**src/rtl/st_decoder_if.sv**
```systemverilog
// Shared types and stream interfaces for the packet decoder.
// The package comes first so both interfaces and the decoder can use its types.
package st_decoder_pkg;

  typedef enum logic [7:0] {
    MSG_NONE = 8'h00,
    MSG_UDP1 = 8'h01
  } msg_type_supported_t;

  typedef enum logic [1:0] {
    ERR_TYPE  = 2'd0,
    ERR_SHORT = 2'd1,
    ERR_NOSOP = 2'd2,
    ERR_LONG  = 2'd3
  } err_code_e;

  typedef struct packed {
    msg_type_supported_t msg_type;
    logic [31:0]         seq_num;
    logic                seq_num_avail;
    logic [15:0]         src_port;
    logic                src_port_avail;
    logic [15:0]         dst_port;
    logic                dst_port_avail;
    logic [15:0]         length;
    logic                length_avail;
  } fields_t;

endpackage

interface st_pkt_intf #(
  parameter int DATA_W = 64
);
  logic [DATA_W-1:0] data;
  logic              valid;
  logic              ready;
  logic              sop;
  logic              eop;

  modport master (output data, valid, sop, eop, input ready);
  modport slave  (input data, valid, sop, eop, output ready);
endinterface

interface st_intf;
  st_decoder_pkg::msg_type_supported_t data;
  logic                                valid;
  logic                                ready;

  modport master (output data, valid, input ready);
  modport slave  (input data, valid, output ready);
endinterface

```
**src/rtl/st_decoder.sv**
```systemverilog
// Receive-side udp_msg1 decoder: parses a serialized packet, extracts header
// fields with one-cycle avail strobes and presents the message type on a stream.
module st_decoder
  import st_decoder_pkg::*;
#(
  parameter int DATA_W    = 64,
  parameter int MAX_BEATS = 4
) (
  input  logic            clk,
  input  logic            rst,
  st_pkt_intf.slave       i_pkt_intf,
  st_intf.master          o_msg_type,
  output fields_t         o_fields,
  output logic            o_err,
  output logic [1:0]      o_err_code
);

  localparam int CNT_W = $clog2(MAX_BEATS + 1);
  localparam logic [CNT_W-1:0] LAST_BEAT = CNT_W'(MAX_BEATS - 1);

  typedef enum logic [1:0] {S_IDLE, S_BODY, S_DRAIN, S_WAIT} state_e;

  state_e              state_q, state_d;
  logic [CNT_W-1:0]    beat_cnt_q, beat_cnt_d;
  fields_t             fields_q, fields_d;
  logic [7:0]          dst_hi_q, dst_hi_d;
  logic                err_q, err_d;
  err_code_e           err_code_q, err_code_d;
  err_code_e           pend_q, pend_d;

  logic                pkt_ready;
  logic                msg_valid;
  msg_type_supported_t msg_data;
  logic                beat_acc;

  assign beat_acc = i_pkt_intf.valid && pkt_ready;

  // NOTE: sequential state uses non-blocking assignments only, so every
  // register samples the pre-edge values computed by the combinational logic.
  always_ff @(posedge clk) begin
    if (rst) begin
      state_q    <= S_IDLE;
      beat_cnt_q <= '0;
      fields_q   <= '0;
      dst_hi_q   <= '0;
      err_q      <= 1'b0;
      err_code_q <= ERR_TYPE;
      pend_q     <= ERR_TYPE;
    end else begin
      state_q    <= state_d;
      beat_cnt_q <= beat_cnt_d;
      fields_q   <= fields_d;
      dst_hi_q   <= dst_hi_d;
      err_q      <= err_d;
      err_code_q <= err_code_d;
      pend_q     <= pend_d;
    end
  end

  always_comb begin
    // NOTE: every variable gets a default first so no path leaves one
    // unassigned, which would otherwise infer a latch.
    state_d                 = state_q;
    beat_cnt_d              = beat_cnt_q;
    fields_d                = fields_q;
    fields_d.seq_num_avail  = 1'b0;
    fields_d.src_port_avail = 1'b0;
    fields_d.dst_port_avail = 1'b0;
    fields_d.length_avail   = 1'b0;
    dst_hi_d                = dst_hi_q;
    err_d                   = 1'b0;
    err_code_d              = err_code_q;
    pend_d                  = pend_q;

    if (beat_acc) begin
      unique case (state_q)
        S_IDLE, S_BODY: begin
          if (i_pkt_intf.sop) begin
            // A sop mid-packet abandons the old packet and restarts at beat 0.
            if (state_q == S_BODY) begin
              err_d      = 1'b1;
              err_code_d = ERR_SHORT;
            end
            if (i_pkt_intf.data[63:56] == MSG_UDP1) begin
              fields_d.msg_type       = MSG_UDP1;
              fields_d.seq_num        = i_pkt_intf.data[55:24];
              fields_d.seq_num_avail  = 1'b1;
              fields_d.src_port       = i_pkt_intf.data[23:8];
              fields_d.src_port_avail = 1'b1;
              dst_hi_d                = i_pkt_intf.data[7:0];
              beat_cnt_d              = CNT_W'(1);
              if (i_pkt_intf.eop) begin
                err_d      = 1'b1;
                err_code_d = ERR_SHORT;
                state_d    = S_IDLE;
              end else begin
                state_d = S_BODY;
              end
            end else if (i_pkt_intf.eop) begin
              err_d      = 1'b1;
              err_code_d = ERR_TYPE;
              state_d    = S_IDLE;
            end else begin
              pend_d  = ERR_TYPE;
              state_d = S_DRAIN;
            end
          end else if (state_q == S_IDLE) begin
            err_d      = 1'b1;
            err_code_d = ERR_NOSOP;
          end else begin
            if (beat_cnt_q == CNT_W'(1)) begin
              fields_d.dst_port       = {dst_hi_q, i_pkt_intf.data[63:56]};
              fields_d.dst_port_avail = 1'b1;
              fields_d.length         = i_pkt_intf.data[55:40];
              fields_d.length_avail   = 1'b1;
            end
            if (i_pkt_intf.eop) begin
              state_d = S_WAIT;
            end else if (beat_cnt_q == LAST_BEAT) begin
              pend_d  = ERR_LONG;
              state_d = S_DRAIN;
            end else begin
              beat_cnt_d = beat_cnt_q + CNT_W'(1);
            end
          end
        end
        S_DRAIN: begin
          if (i_pkt_intf.eop) begin
            err_d      = 1'b1;
            err_code_d = pend_q;
            state_d    = S_IDLE;
          end
        end
        default: ;
      endcase
    end

    if (state_q == S_WAIT && o_msg_type.ready) begin
      state_d = S_IDLE;
    end
  end

  always_comb begin
    pkt_ready = 1'b1;
    msg_valid = 1'b0;
    msg_data  = MSG_NONE;
    if (state_q == S_WAIT) begin
      pkt_ready = 1'b0;
      msg_valid = 1'b1;
      msg_data  = MSG_UDP1;
    end
  end

  assign i_pkt_intf.ready = pkt_ready;
  assign o_msg_type.valid = msg_valid;
  assign o_msg_type.data  = msg_data;
  assign o_fields         = fields_q;
  assign o_err            = err_q;
  assign o_err_code       = err_code_q;

endmodule

```
**src/flat_wrapper.sv**
```systemverilog
// flat-port wrapper written by rule: the top's interface ports become plain ports
module st_decoder_flat import st_decoder_pkg::*;
#(
  parameter int DATA_W    = 64,
  parameter int MAX_BEATS = 4
)
  (clk, rst, o_fields, o_err, o_err_code, i_pkt_intf_data, i_pkt_intf_valid, i_pkt_intf_sop, i_pkt_intf_eop, i_pkt_intf_ready, o_msg_type_data, o_msg_type_valid, o_msg_type_ready);
  st_pkt_intf #(.DATA_W(DATA_W)) i_pkt_intf_i ();
  st_intf o_msg_type_i ();
  input  logic clk;
  input  logic rst;
  output fields_t o_fields;
  output logic o_err;
  output logic [1:0] o_err_code;
  input wire logic [$bits(i_pkt_intf_i.data)-1:0] i_pkt_intf_data;
  input wire logic [$bits(i_pkt_intf_i.valid)-1:0] i_pkt_intf_valid;
  input wire logic [$bits(i_pkt_intf_i.sop)-1:0] i_pkt_intf_sop;
  input wire logic [$bits(i_pkt_intf_i.eop)-1:0] i_pkt_intf_eop;
  output wire logic [$bits(i_pkt_intf_i.ready)-1:0] i_pkt_intf_ready;
  output wire logic [$bits(o_msg_type_i.data)-1:0] o_msg_type_data;
  output wire logic [$bits(o_msg_type_i.valid)-1:0] o_msg_type_valid;
  input wire logic [$bits(o_msg_type_i.ready)-1:0] o_msg_type_ready;
  assign i_pkt_intf_i.data = i_pkt_intf_data;
  assign i_pkt_intf_i.valid = i_pkt_intf_valid;
  assign i_pkt_intf_i.sop = i_pkt_intf_sop;
  assign i_pkt_intf_i.eop = i_pkt_intf_eop;
  assign i_pkt_intf_ready = i_pkt_intf_i.ready;
  assign o_msg_type_data = o_msg_type_i.data;
  assign o_msg_type_valid = o_msg_type_i.valid;
  assign o_msg_type_i.ready = o_msg_type_ready;
  st_decoder #(.DATA_W(DATA_W), .MAX_BEATS(MAX_BEATS)) u_core (.clk(clk), .rst(rst), .i_pkt_intf(i_pkt_intf_i), .o_msg_type(o_msg_type_i), .o_fields(o_fields), .o_err(o_err), .o_err_code(o_err_code));
endmodule
```
**config.mk**
```make
export PLATFORM = ihp-sg13g2
export DESIGN_NAME = st_decoder_flat
export DESIGN_NICKNAME = d
export VERILOG_FILES = /design/src/rtl/st_decoder_if.sv /design/src/rtl/st_decoder.sv /design/src/flat_wrapper.sv
export SDC_FILE = /design/constraint.sdc
export NUM_CORES = 1
export LEC_CHECK = 0
export BUFFER_PORTS_ARGS = -buffer_cell sg13g2_buf_4
export CELL_PAD_IN_SITES_DETAIL_PLACEMENT = 1
export CELL_PAD_IN_SITES_GLOBAL_PLACEMENT = 1
export CORE_MARGIN = 25
export CORE_UTILIZATION = 36
export CTS_CLUSTER_SIZE = 4
export DETAILED_ROUTE_END_ITERATION = 6
export MAX_ROUTING_LAYER = Metal4
export PLACE_DENSITY = 0.79
export SLEW_MARGIN = 5
export SYNTH_ARGS = -nofsm -noshare
export SYNTH_HDL_FRONTEND = slang
export SYNTH_SLANG_ARGS = --single-unit
export TNS_END_PERCENT = 5
```
**constraint.sdc**
```tcl
create_clock -name clk -period 1.3 [get_ports clk]
set_input_delay 0.325 -clock clk [delete_from_list [all_inputs] [get_ports clk]]
set_output_delay 0.325 -clock clk [all_outputs]
set_load 0.005 [all_outputs]
```
==> impl_metrics.py, run 1 <==
metrics = {
    "critical_path": {
        "rr_endpoint": "u_core.o_fields[56]",
        "slowest_stage": "dfrbpq_2",
        "critPathLaunch": "u_core.state_q[1]",
        "start_kind": "flip-flop",
        "critPathTopFamily": "buffers and inverters",
        "critPathCapture": "i_pkt_intf_ready",
        "cp_cell_sequence": "buf_8 -> inv_1 -> nor2_2 -> inv_1 -> buf_4",
        "r2r-start": "u_core.state_q[1]",
        "critPathRequiredTime_ps": 980,
        "reg2reg_slack_ps": 120,
        "cp_data_arrival_time_ps": 890,
        "crit_type": "flip-flop to output pin",
        "max_stage_delay_ps": 200,
        "path_buf_inv": 4,
        "ff2ff_path_depth": 7,
        "cp_max_fo": 5,
        "critical_path.most_common_cell": "inv_1",
        "path_depth": 5,
        "crit_path_end_kind": "output pin",
    },
    "min_path": {
        "min-delay-path-class": "primary input to flip-flop",
        "hp-start": "i_pkt_intf_data[47]",
    },
    "drt": {
        "drtPass1Iterations": 4,
        "drc_errors": 0,
        "wl_per_cell_um": 27.6,
        "ant_nets": 0,
        "wl_um": 22900,
        "drt_iter0_markers": 143,
        "vias_per_cell": 4.98,
        "num_vias": 4125,
    },
    "sta": {
        "clock_skew_ps": 5.36,
        "min_period_ps": 1210,
        "final_hold_viol_count": 0,
        "period_share_pct": 93.4,
        "relSlewSlack_pct": 91.6,
        "drv_fanout": 1,
        "clock.fmax_mhz": 823,
        "worst_slew_pin_slew_ps": 211,
        "timing.hold.ws_ps": 192,
        "slew_viol_final": 0,
        "setup_viol": 0,
        "final.setup.tns_ps": 0,
    },
    "place": {
        "place_congestion": 0.725,
        "portBuffers": 160,
        "dp_hpwl_um": 19400,
    },
    "die": {
        "ios": 175,
        "chipHeight_um": 206,
        "core_area_sq_mm": 0.0234,
        "rows": 40,
        "die_x_um": 206,
        "taps": 0,
        "dieArea_sq_mm": 0.0423,
        "start_util_pct": 37.3,
    },
    "global_route": {
        "antenna_found_initial": 0,
        "grt_pass1_wl_um": 34300,
        "grt_pass1_vias": 4633,
        "grt-ovfl-total": 0,
        "groute.usage.overall_pct": 10.2,
        "grt_max_degree": 17,
    },
    "clock_tree": {
        "cts_sinks": 100,
        "cts_made_buffers": 17,
        "cts_buffer_depth": 2,
        "cts-hold-fix-buffers": 0,
        "clockRootBuffer": "buf_8",
        "cts_tree": "built",
        "htreeDepth": 4,
        "clk_latency_ps": 300,
        "clk_pin_slew_ps": 30,
    },
    "layout": {
        "n_antenna_cell": 0,
        "nNetsFinal": 888,
        "final_cell_mix": "buf_4, nand2_1, tiehi",
        "drive_above_1_share_pct": 33.2,
        "layout_commonest_cell": "buf_4",
        "syn_to_final_growth_pct": 47.6,
    },
    "logic_synthesis": {
        "ys_types": 33,
        "yosys_warnings": 1,
        "ys_seq_elements": 100,
        "synthFlopType": "dfrbpq_1",
        "syn_area_per_cell_sq_um": 17.3,
        "syn_inst": 504,
        "netlist_area_sq_mm": 0.00873,
        "seq_area_frac_synth_pct": 56.1,
    },
    "power_and_ir_drop": {
        "peakVddDrop_uv": 6290,
        "power_leakage_uw": 0.671,
        "power.density_mw_per_mm2": 570,
    },
    "run_status": {
        "violations": "max-fanout violations",
        "status": "finished with violations",
    },
    "run": {
        "maxCapViolCount": 0,
    },
}
[worst register-to-register path: cells and delay by family (launching register included)]
family                 cells  stage delay (ps)
AND/OR/NAND/NOR            3              490
buffers and inverters      3              290
flip-flops                 1              190
AO/OA/AOI/OAI              1               80
[how the worst min path moves through the flow]
stage | to | slack (ps) | cells past startpoint
CTS | u_core.o_fields[16] | 170 | 3
detailed placement | u_core.o_fields[31] | 280 | 2
finish | u_core.o_fields[8] | 190 | 3
global placement | u_core.o_fields[29] | 280 | 2
floorplan | u_core.o_fields[27] | 270 | 2
global route | u_core.o_fields[3] | 150 | 3
[sequential cells by signal, summed over array words and instances, names as in the netlist]
name	cells
u_core.beat_cnt_q	3
u_core.pend_q	1
u_core.o_err	1
u_core.state_q	2
u_core.o_err_code	2
u_core.dst_hi_q	8
u_core.o_fields	83
[per-stage QoR]
step | worst slack (ps) | power, uW | std cells | util (%) | area, sq um
floorplan | 69.6 | 4400 | 616 | - | 9550
global route | -6.37 | 7580 | 828 | 55.0 | 12900
detailed placement | -123 | 4570 | 796 | 51.3 | 12000
global placement | -128 | 4560 | 796 | 51.3 | 12000
CTS | 9.09 | 7410 | 826 | 54.8 | 12900
finish | 85.4 | 7350 | 828 | 55.0 | 12900
[cells in the mapped netlist (3+ instances only)]
| library cell | count | area share, % |
|---|---|---|
| o21ai_1 | 9 | 0.93 |
| a221oi_1 | 4 | 0.66 |
| buf_8 | 10 | 2.7 |
| a21oi_1 | 67 | 7.0 |
| nor2b_1 | 4 | 0.42 |
| or4_1 | 3 | 0.50 |
| or3_1 | 3 | 0.44 |
| nor2_1 | 10 | 0.83 |
| nor3_1 | 4 | 0.42 |
| nand2_1 | 153 | 13 |
| nand2b_1 | 5 | 0.52 |
| buf_2 | 8 | 0.83 |
| a21oi_2 | 30 | 5.0 |
| dfrbpq_1 | 100 | 56 |
| buf_1 | 31 | 2.6 |
| nand2_2 | 30 | 3.7 |
| inv_1 | 8 | 0.50 |
[logic make-up after synthesis]
kind of cell	count (synthesis)	synth area share [%]
compound gates	114	14.1
xor+xnor	1	0.166
buf+inv	60	7.46
flops	100	56.1
mux	2	0.416
other cells	2	0.166
simple gates	225	21.6
[layer usage]
| metal | track usage, % | wire, um |
|---|---|---|
| Metal5 | - | 0 |
| Metal4 | 0 | 205 |
| Metal3 | 10.8 | 9440 |
| Metal2 | 19.4 | 13200 |
[where the power goes]
part	total, uW	switching (uW)	internal (uW)
logic	345	177	168
clock network	2800	932	1870
registers	4210	13.1	4190
[cell type report]
class	instances	area [sq um]
Clock buffer	17	749
Clock inverter	12	65.3
Fill cell	1575	10600
Inverter	8	45.4
Multi-Input combinational cell	342	3170
Sequential cell	100	4900
Tie cell	114	827
Timing Repair Buffer	235	3130
[timing repair]
item | in CTS | in global routing
pin swaps | 1 | 2
gates cloned | 0 | 0
resized for setup | 1 | 4
setup buffers | 1 | 2
setup endpoints to repair | 3 | 23
Power figures use the tool's default switching activity.
==> inputs of run 2 (changes only) <==
CORE_UTILIZATION = 43   (was 36)
PLACE_DENSITY = 0.89   (was 0.79)
clock period = 1.5 ns   (was 1.3 ns; I/O delays follow)
==> impl_metrics.py, run 2 (same netlist as run 1, synthesis figures left out) <==
metrics = {
    "critical_path": {
        "cp_cell_sequence": "buf_2 -> inv_1 -> nor2_2 -> inv_1 -> buf_4",
        "path_depth": 5,
        "rr_endpoint": "u_core.o_fields[40]",
        "cp_max_fo": 8,
        "crit_type": "flip-flop to output pin",
        "critPathTopFamily": "buffers and inverters",
        "cp_data_arrival_time_ps": 990,
        "critPathCapture": "i_pkt_intf_ready",
        "reg2reg_slack_ps": 250,
        "r2r-start": "u_core.state_q[1]",
        "critPathRequiredTime_ps": 1120,
        "critPathLaunch": "u_core.state_q[1]",
        "crit_path_end_kind": "output pin",
        "path_buf_inv": 4,
        "slowest_stage": "dfrbpq_1",
        "start_kind": "flip-flop",
        "ff2ff_path_depth": 6,
        "max_stage_delay_ps": 210,
        "critical_path.most_common_cell": "inv_1",
    },
    "sta": {
        "drv_fanout": 1,
        "setup_ws_ps": 134,
        "timing.hold.ws_ps": 247,
        "final_hold_viol_count": 0,
        "clock.fmax_mhz": 732,
        "clock_skew_ps": 8.41,
        "period_share_pct": 91.0,
        "worst_slew_pin_slew_ps": 227,
        "relSlewSlack_pct": 91.0,
        "slew_viol_final": 0,
        "setup_viol": 0,
        "grt_setup_unrepaired": "no",
        "min_period_ps": 1370,
    },
    "die": {
        "ios": 175,
        "start_util_pct": 44.1,
        "chipHeight_um": 193,
        "core_area_sq_mm": 0.0198,
        "taps": 0,
        "rows": 37,
        "dieArea_sq_mm": 0.0371,
        "die_x_um": 193,
    },
    "global_route": {
        "grt-ovfl-total": 0,
        "groute.usage.overall_pct": 12.5,
        "grt_pass1_vias": 4781,
        "grt_max_degree": 17,
        "antenna_found_initial": 0,
        "grt_pass1_wl_um": 37100,
    },
    "min_path": {
        "min-delay-path-class": "primary input to flip-flop",
    },
    "run_status": {
        "violations": "max-fanout violations",
        "status": "finished with violations",
    },
    "clock_tree": {
        "cts_tree": "built",
        "cts_made_buffers": 17,
        "clockRootBuffer": "buf_8",
        "htreeDepth": 4,
        "cts_sinks": 100,
        "clk_latency_ps": 290,
        "clk_pin_slew_ps": 30,
        "cts_buffer_depth": 2,
    },
    "place": {
        "dp_slack_ps": -38.9,
        "dp_hpwl_um": 20000,
        "place_congestion": 0.698,
        "portBuffers": 160,
        "placedCellCount": 785,
    },
    "drt": {
        "drt_iter0_markers": 205,
        "vias_per_cell": 5.30,
        "wl_per_cell_um": 30.3,
        "metal2Wirelength_um": 14700,
        "wl_um": 24700,
        "drc_errors": 0,
        "wl_metal4_um": 293,
        "ant_nets": 0,
        "wl_metal3_um": 9750,
        "drtPass1Iterations": 4,
        "num_vias": 4318,
    },
    "run": {
        "maxCapViolCount": 0,
    },
    "layout": {
        "nNetsFinal": 874,
        "final_cell_mix": "buf_4, nand2_1, dfrbpq_1, tiehi, a21oi_1",
        "instances_no_fill": 814,
        "n_antenna_cell": 0,
        "largest_reg_flops": 83,
        "drive_above_1_share_pct": 32.9,
        "layout_commonest_cell": "buf_4",
        "syn_to_final_growth_pct": 44.8,
    },
    "power_and_ir_drop": {
        "peakVddDrop_uv": 6670,
        "power.density_mw_per_mm2": 506,
        "power_leakage_uw": 0.444,
        "power_uw": 6400,
    },
}
==> run 2: final cells by class <==
cell class	count	area, sq um
sequential	100	4900
fill	1314	7160
clock inverter	12	65.3
multi-input combinational	342	3170
timing repair buffer	221	2890
clock buffer	17	749
inverter	8	43.5
tie	114	827
==> run 2: worst min-delay path by stage <==
| stage | cells past startpoint | slack (ps) | start | endpoint |
|---|---|---|---|---|
| after floorplan | 2 | 270 | u_core.dst_hi_q[1] | u_core.o_fields[27] |
| after global placement | 2 | 280 | u_core.dst_hi_q[2] | u_core.o_fields[28] |
| after detailed placement | 2 | 290 | u_core.o_fields[84] | u_core.o_fields[84] |
| after CTS | 3 | 230 | i_pkt_intf_data[55] | u_core.o_fields[16] |
| after global routing | 3 | 200 | i_pkt_intf_data[55] | u_core.o_fields[16] |
| final | 3 | 250 | i_pkt_intf_data[55] | u_core.o_fields[16] |
==> run 2: per-layer routing <==
metal   global-route usage, %  share of wire (%)  vias up
Metal5                      -                  0        -
Metal4                      0                1.2        0
Metal2                   24.8                 59     2032
Metal3                   12.8                 39       68
Metal1                      -                  -     2218
==> run 2: timing repair <==
item	CTS	global route
pin swaps	0	0
hold endpoints to repair	0	0
hold buffers	0	0
gates resized for setup	1	1
endpoints found under the setup margin	3	3
setup buffers	0	0
==> run 2: through the flow <==
| step | TNS [ps] | area, sq um | util, % |
|---|---|---|---|
| after global routing | 0 | 12600 | 63.9 |
| after detailed placement | -122 | 11800 | 59.7 |
| final | 0 | 12600 | 63.9 |
| after global placement | 0 | 11800 | 59.7 |
| after CTS | 0 | 12600 | 63.8 |
| after floorplan | 0 | 9550 | - |
==> run 2: where the power goes <==
group          internal (uW)  switching, uW  total [uW]
registers               3630           12.6        3640
logic                    138            161         300
clock network           1620            837        2460
total                   5390           1010        6400
==> run 2: worst reg2reg max path, stage delays in order (launching register included) <==
cell      delay, ps
dfrbpq_1        200
nand3b_1        210
nor4_2          210
buf_2           180
buf_1           150
nand2_1          90
a21oi_1          80
==> inputs of run 3 (changes only) <==
PLACE_DENSITY = 0.88   (was 0.89)
clock period = 1.7 ns   (was 1.5 ns; I/O delays follow)
==> impl_metrics.py, run 3 (same netlist as run 1, synthesis figures left out) <==
metrics = {
    "clock_tree": {
        "cts-hold-fix-buffers": 0,
        "cts_sinks": 100,
        "htreeDepth": 4,
        "cts_made_buffers": 17,
        "clockRootBuffer": "buf_8",
        "cts_buffer_depth": 2,
        "ctsResizeCount": 0,
        "postCtsSetupRepairBufs": 0,
        "clk_pin_slew_ps": 30,
        "clk_latency_ps": 290,
        "cts_tree": "built",
    },
    "global_route": {
        "antenna_found_initial": 0,
        "grt_pass1_vias": 4679,
        "grt_max_degree": 17,
        "grt-ovfl-total": 0,
        "grt_pass1_wl_um": 36100,
        "groute.usage.overall_pct": 12.2,
    },
    "power_and_ir_drop": {
        "peakVddDrop_uv": 10600,
        "power.density_mw_per_mm2": 449,
        "power_leakage_uw": 0.457,
    },
    "sta": {
        "final.setup.tns_ps": 0,
        "worst_slew_pin_slew_ps": 413,
        "final_hold_viol_count": 0,
        "period_share_pct": 89.8,
        "setup_ws_ps": 173,
        "relSlewSlack_pct": 83.5,
        "grt_setup_unrepaired": "no",
        "timing.hold.ws_ps": 293,
        "drv_fanout": 1,
        "slew_viol_final": 0,
        "setup_viol": 0,
        "clock_skew_ps": 8.82,
        "min_period_ps": 1530,
        "clock.fmax_mhz": 655,
    },
    "die": {
        "ios": 175,
        "rows": 37,
        "start_util_pct": 44.1,
        "die_x_um": 193,
        "dieArea_sq_mm": 0.0371,
        "chipHeight_um": 193,
        "core_area_sq_mm": 0.0198,
        "taps": 0,
    },
    "critical_path": {
        "reg2reg_slack_ps": 390,
        "r2r-start": "u_core.state_q[1]",
        "crit_type": "flip-flop to output pin",
        "cp_cell_sequence": "buf_1 -> inv_1 -> nor2_2 -> buf_4",
        "critPathTopFamily": "buffers and inverters",
        "slowest_stage": "dfrbpq_1",
        "crit_path_end_kind": "output pin",
        "path_depth": 4,
        "cp_data_arrival_time_ps": 1100,
        "path_buf_inv": 3,
        "start_kind": "flip-flop",
        "critPathRequiredTime_ps": 1270,
        "critPathLaunch": "u_core.state_q[1]",
        "cp_max_fo": 8,
        "rr_endpoint": "u_core.o_fields[42]",
        "ff2ff_path_depth": 6,
        "max_stage_delay_ps": 220,
        "critPathCapture": "o_msg_type_valid",
    },
    "run": {
        "maxCapViolCount": 0,
    },
    "drt": {
        "drc_errors": 0,
        "ant_nets": 0,
        "drt_iter0_markers": 225,
        "vias_per_cell": 5.23,
        "drtPass1Iterations": 4,
        "wl_per_cell_um": 29.6,
        "num_vias": 4261,
        "wl_um": 24100,
    },
    "layout": {
        "drive_above_1_share_pct": 31.0,
        "n_antenna_cell": 0,
        "nNetsFinal": 875,
        "layout_commonest_cell": "buf_4",
        "final_cell_mix": "buf_4, nand2_1, dfrbpq_1, tiehi, a21oi_1",
        "syn_to_final_growth_pct": 43.7,
        "largest_reg_flops": 83,
        "design_area_sq_mm": 0.0126,
    },
    "min_path": {
        "min-delay-path-class": "flip-flop to flip-flop",
    },
    "place": {
        "place_congestion": 0.699,
        "dp_hpwl_um": 18900,
        "dp_slack_ps": 70.6,
        "postPlaceCellArea_sq_mm": 0.0117,
        "portBuffers": 160,
    },
    "run_status": {
        "violations": "max-fanout violations",
        "status": "finished with violations",
    },
}
[run 3: cell count changes in the layout (fill, tap and decap cells not counted)]
cell   change
buf_1     +16
buf_2      -6
buf_8      -3
buf_4      -6
[run 3: stage by stage]
stage,utilization (%),total power [uW],cells
2_1_floorplan,-,3360,616
3_3_place_gp,59.2,3480,786
3_5_place_dp,59.2,3490,786
4_1_cts,63.4,5670,815
5_1_grt,63.4,5790,815
6_report,63.4,5630,815
[run 3: report_power, final]
part / switching [uW] / total (uW) / internal [uW]
Sequential: 10.5 / 3220 / 3210
Combinational: 141 / 262 / 121
Clock: 727 / 2160 / 1430
[run 3: worst reg2reg max path, delay by kind of cell (launching register included)]
family	cells	stage delay, ps
DFF	1	210
AOI/OAI and AO/OA	1	90
and+or+nand+nor	3	550
buffers and inverters	2	350
[run 3: layout make-up]
| cell class | count | area [sq um] |
|---|---|---|
| fill | 1291 | 7250 |
| sequential | 100 | 4900 |
| multi-input combinational | 342 | 3170 |
| timing repair buffer | 222 | 2790 |
| tie | 114 | 827 |
| clock buffer | 17 | 749 |
| clock inverter | 12 | 65.3 |
| inverter | 8 | 43.5 |
[run 3: how the worst min path moves through the flow]
stage                                   start             endpoint  cells after the start
after floorplan            u_core.dst_hi_q[1]  u_core.o_fields[27]                      2
after global placement     u_core.dst_hi_q[3]  u_core.o_fields[29]                      2
after detailed placement   u_core.dst_hi_q[6]  u_core.o_fields[32]                      2
after CTS                 i_pkt_intf_data[57]  u_core.o_fields[19]                      3
after global routing      i_pkt_intf_data[55]  u_core.o_fields[16]                      3
final                      u_core.dst_hi_q[6]  u_core.o_fields[32]                      2
[run 3: metal layers]
| metal | part of all wire, % | wire length (um) | global-route usage (%) | vias up |
|---|---|---|---|---|
| Metal5 | 0 | 0 | - | - |
| Metal4 | 1.8 | 437 | 0.109 | 0 |
| Metal3 | 40 | 9610 | 12.5 | 72 |
| Metal2 | 58 | 14100 | 23.9 | 1976 |
| Metal1 | - | - | - | 2213 |
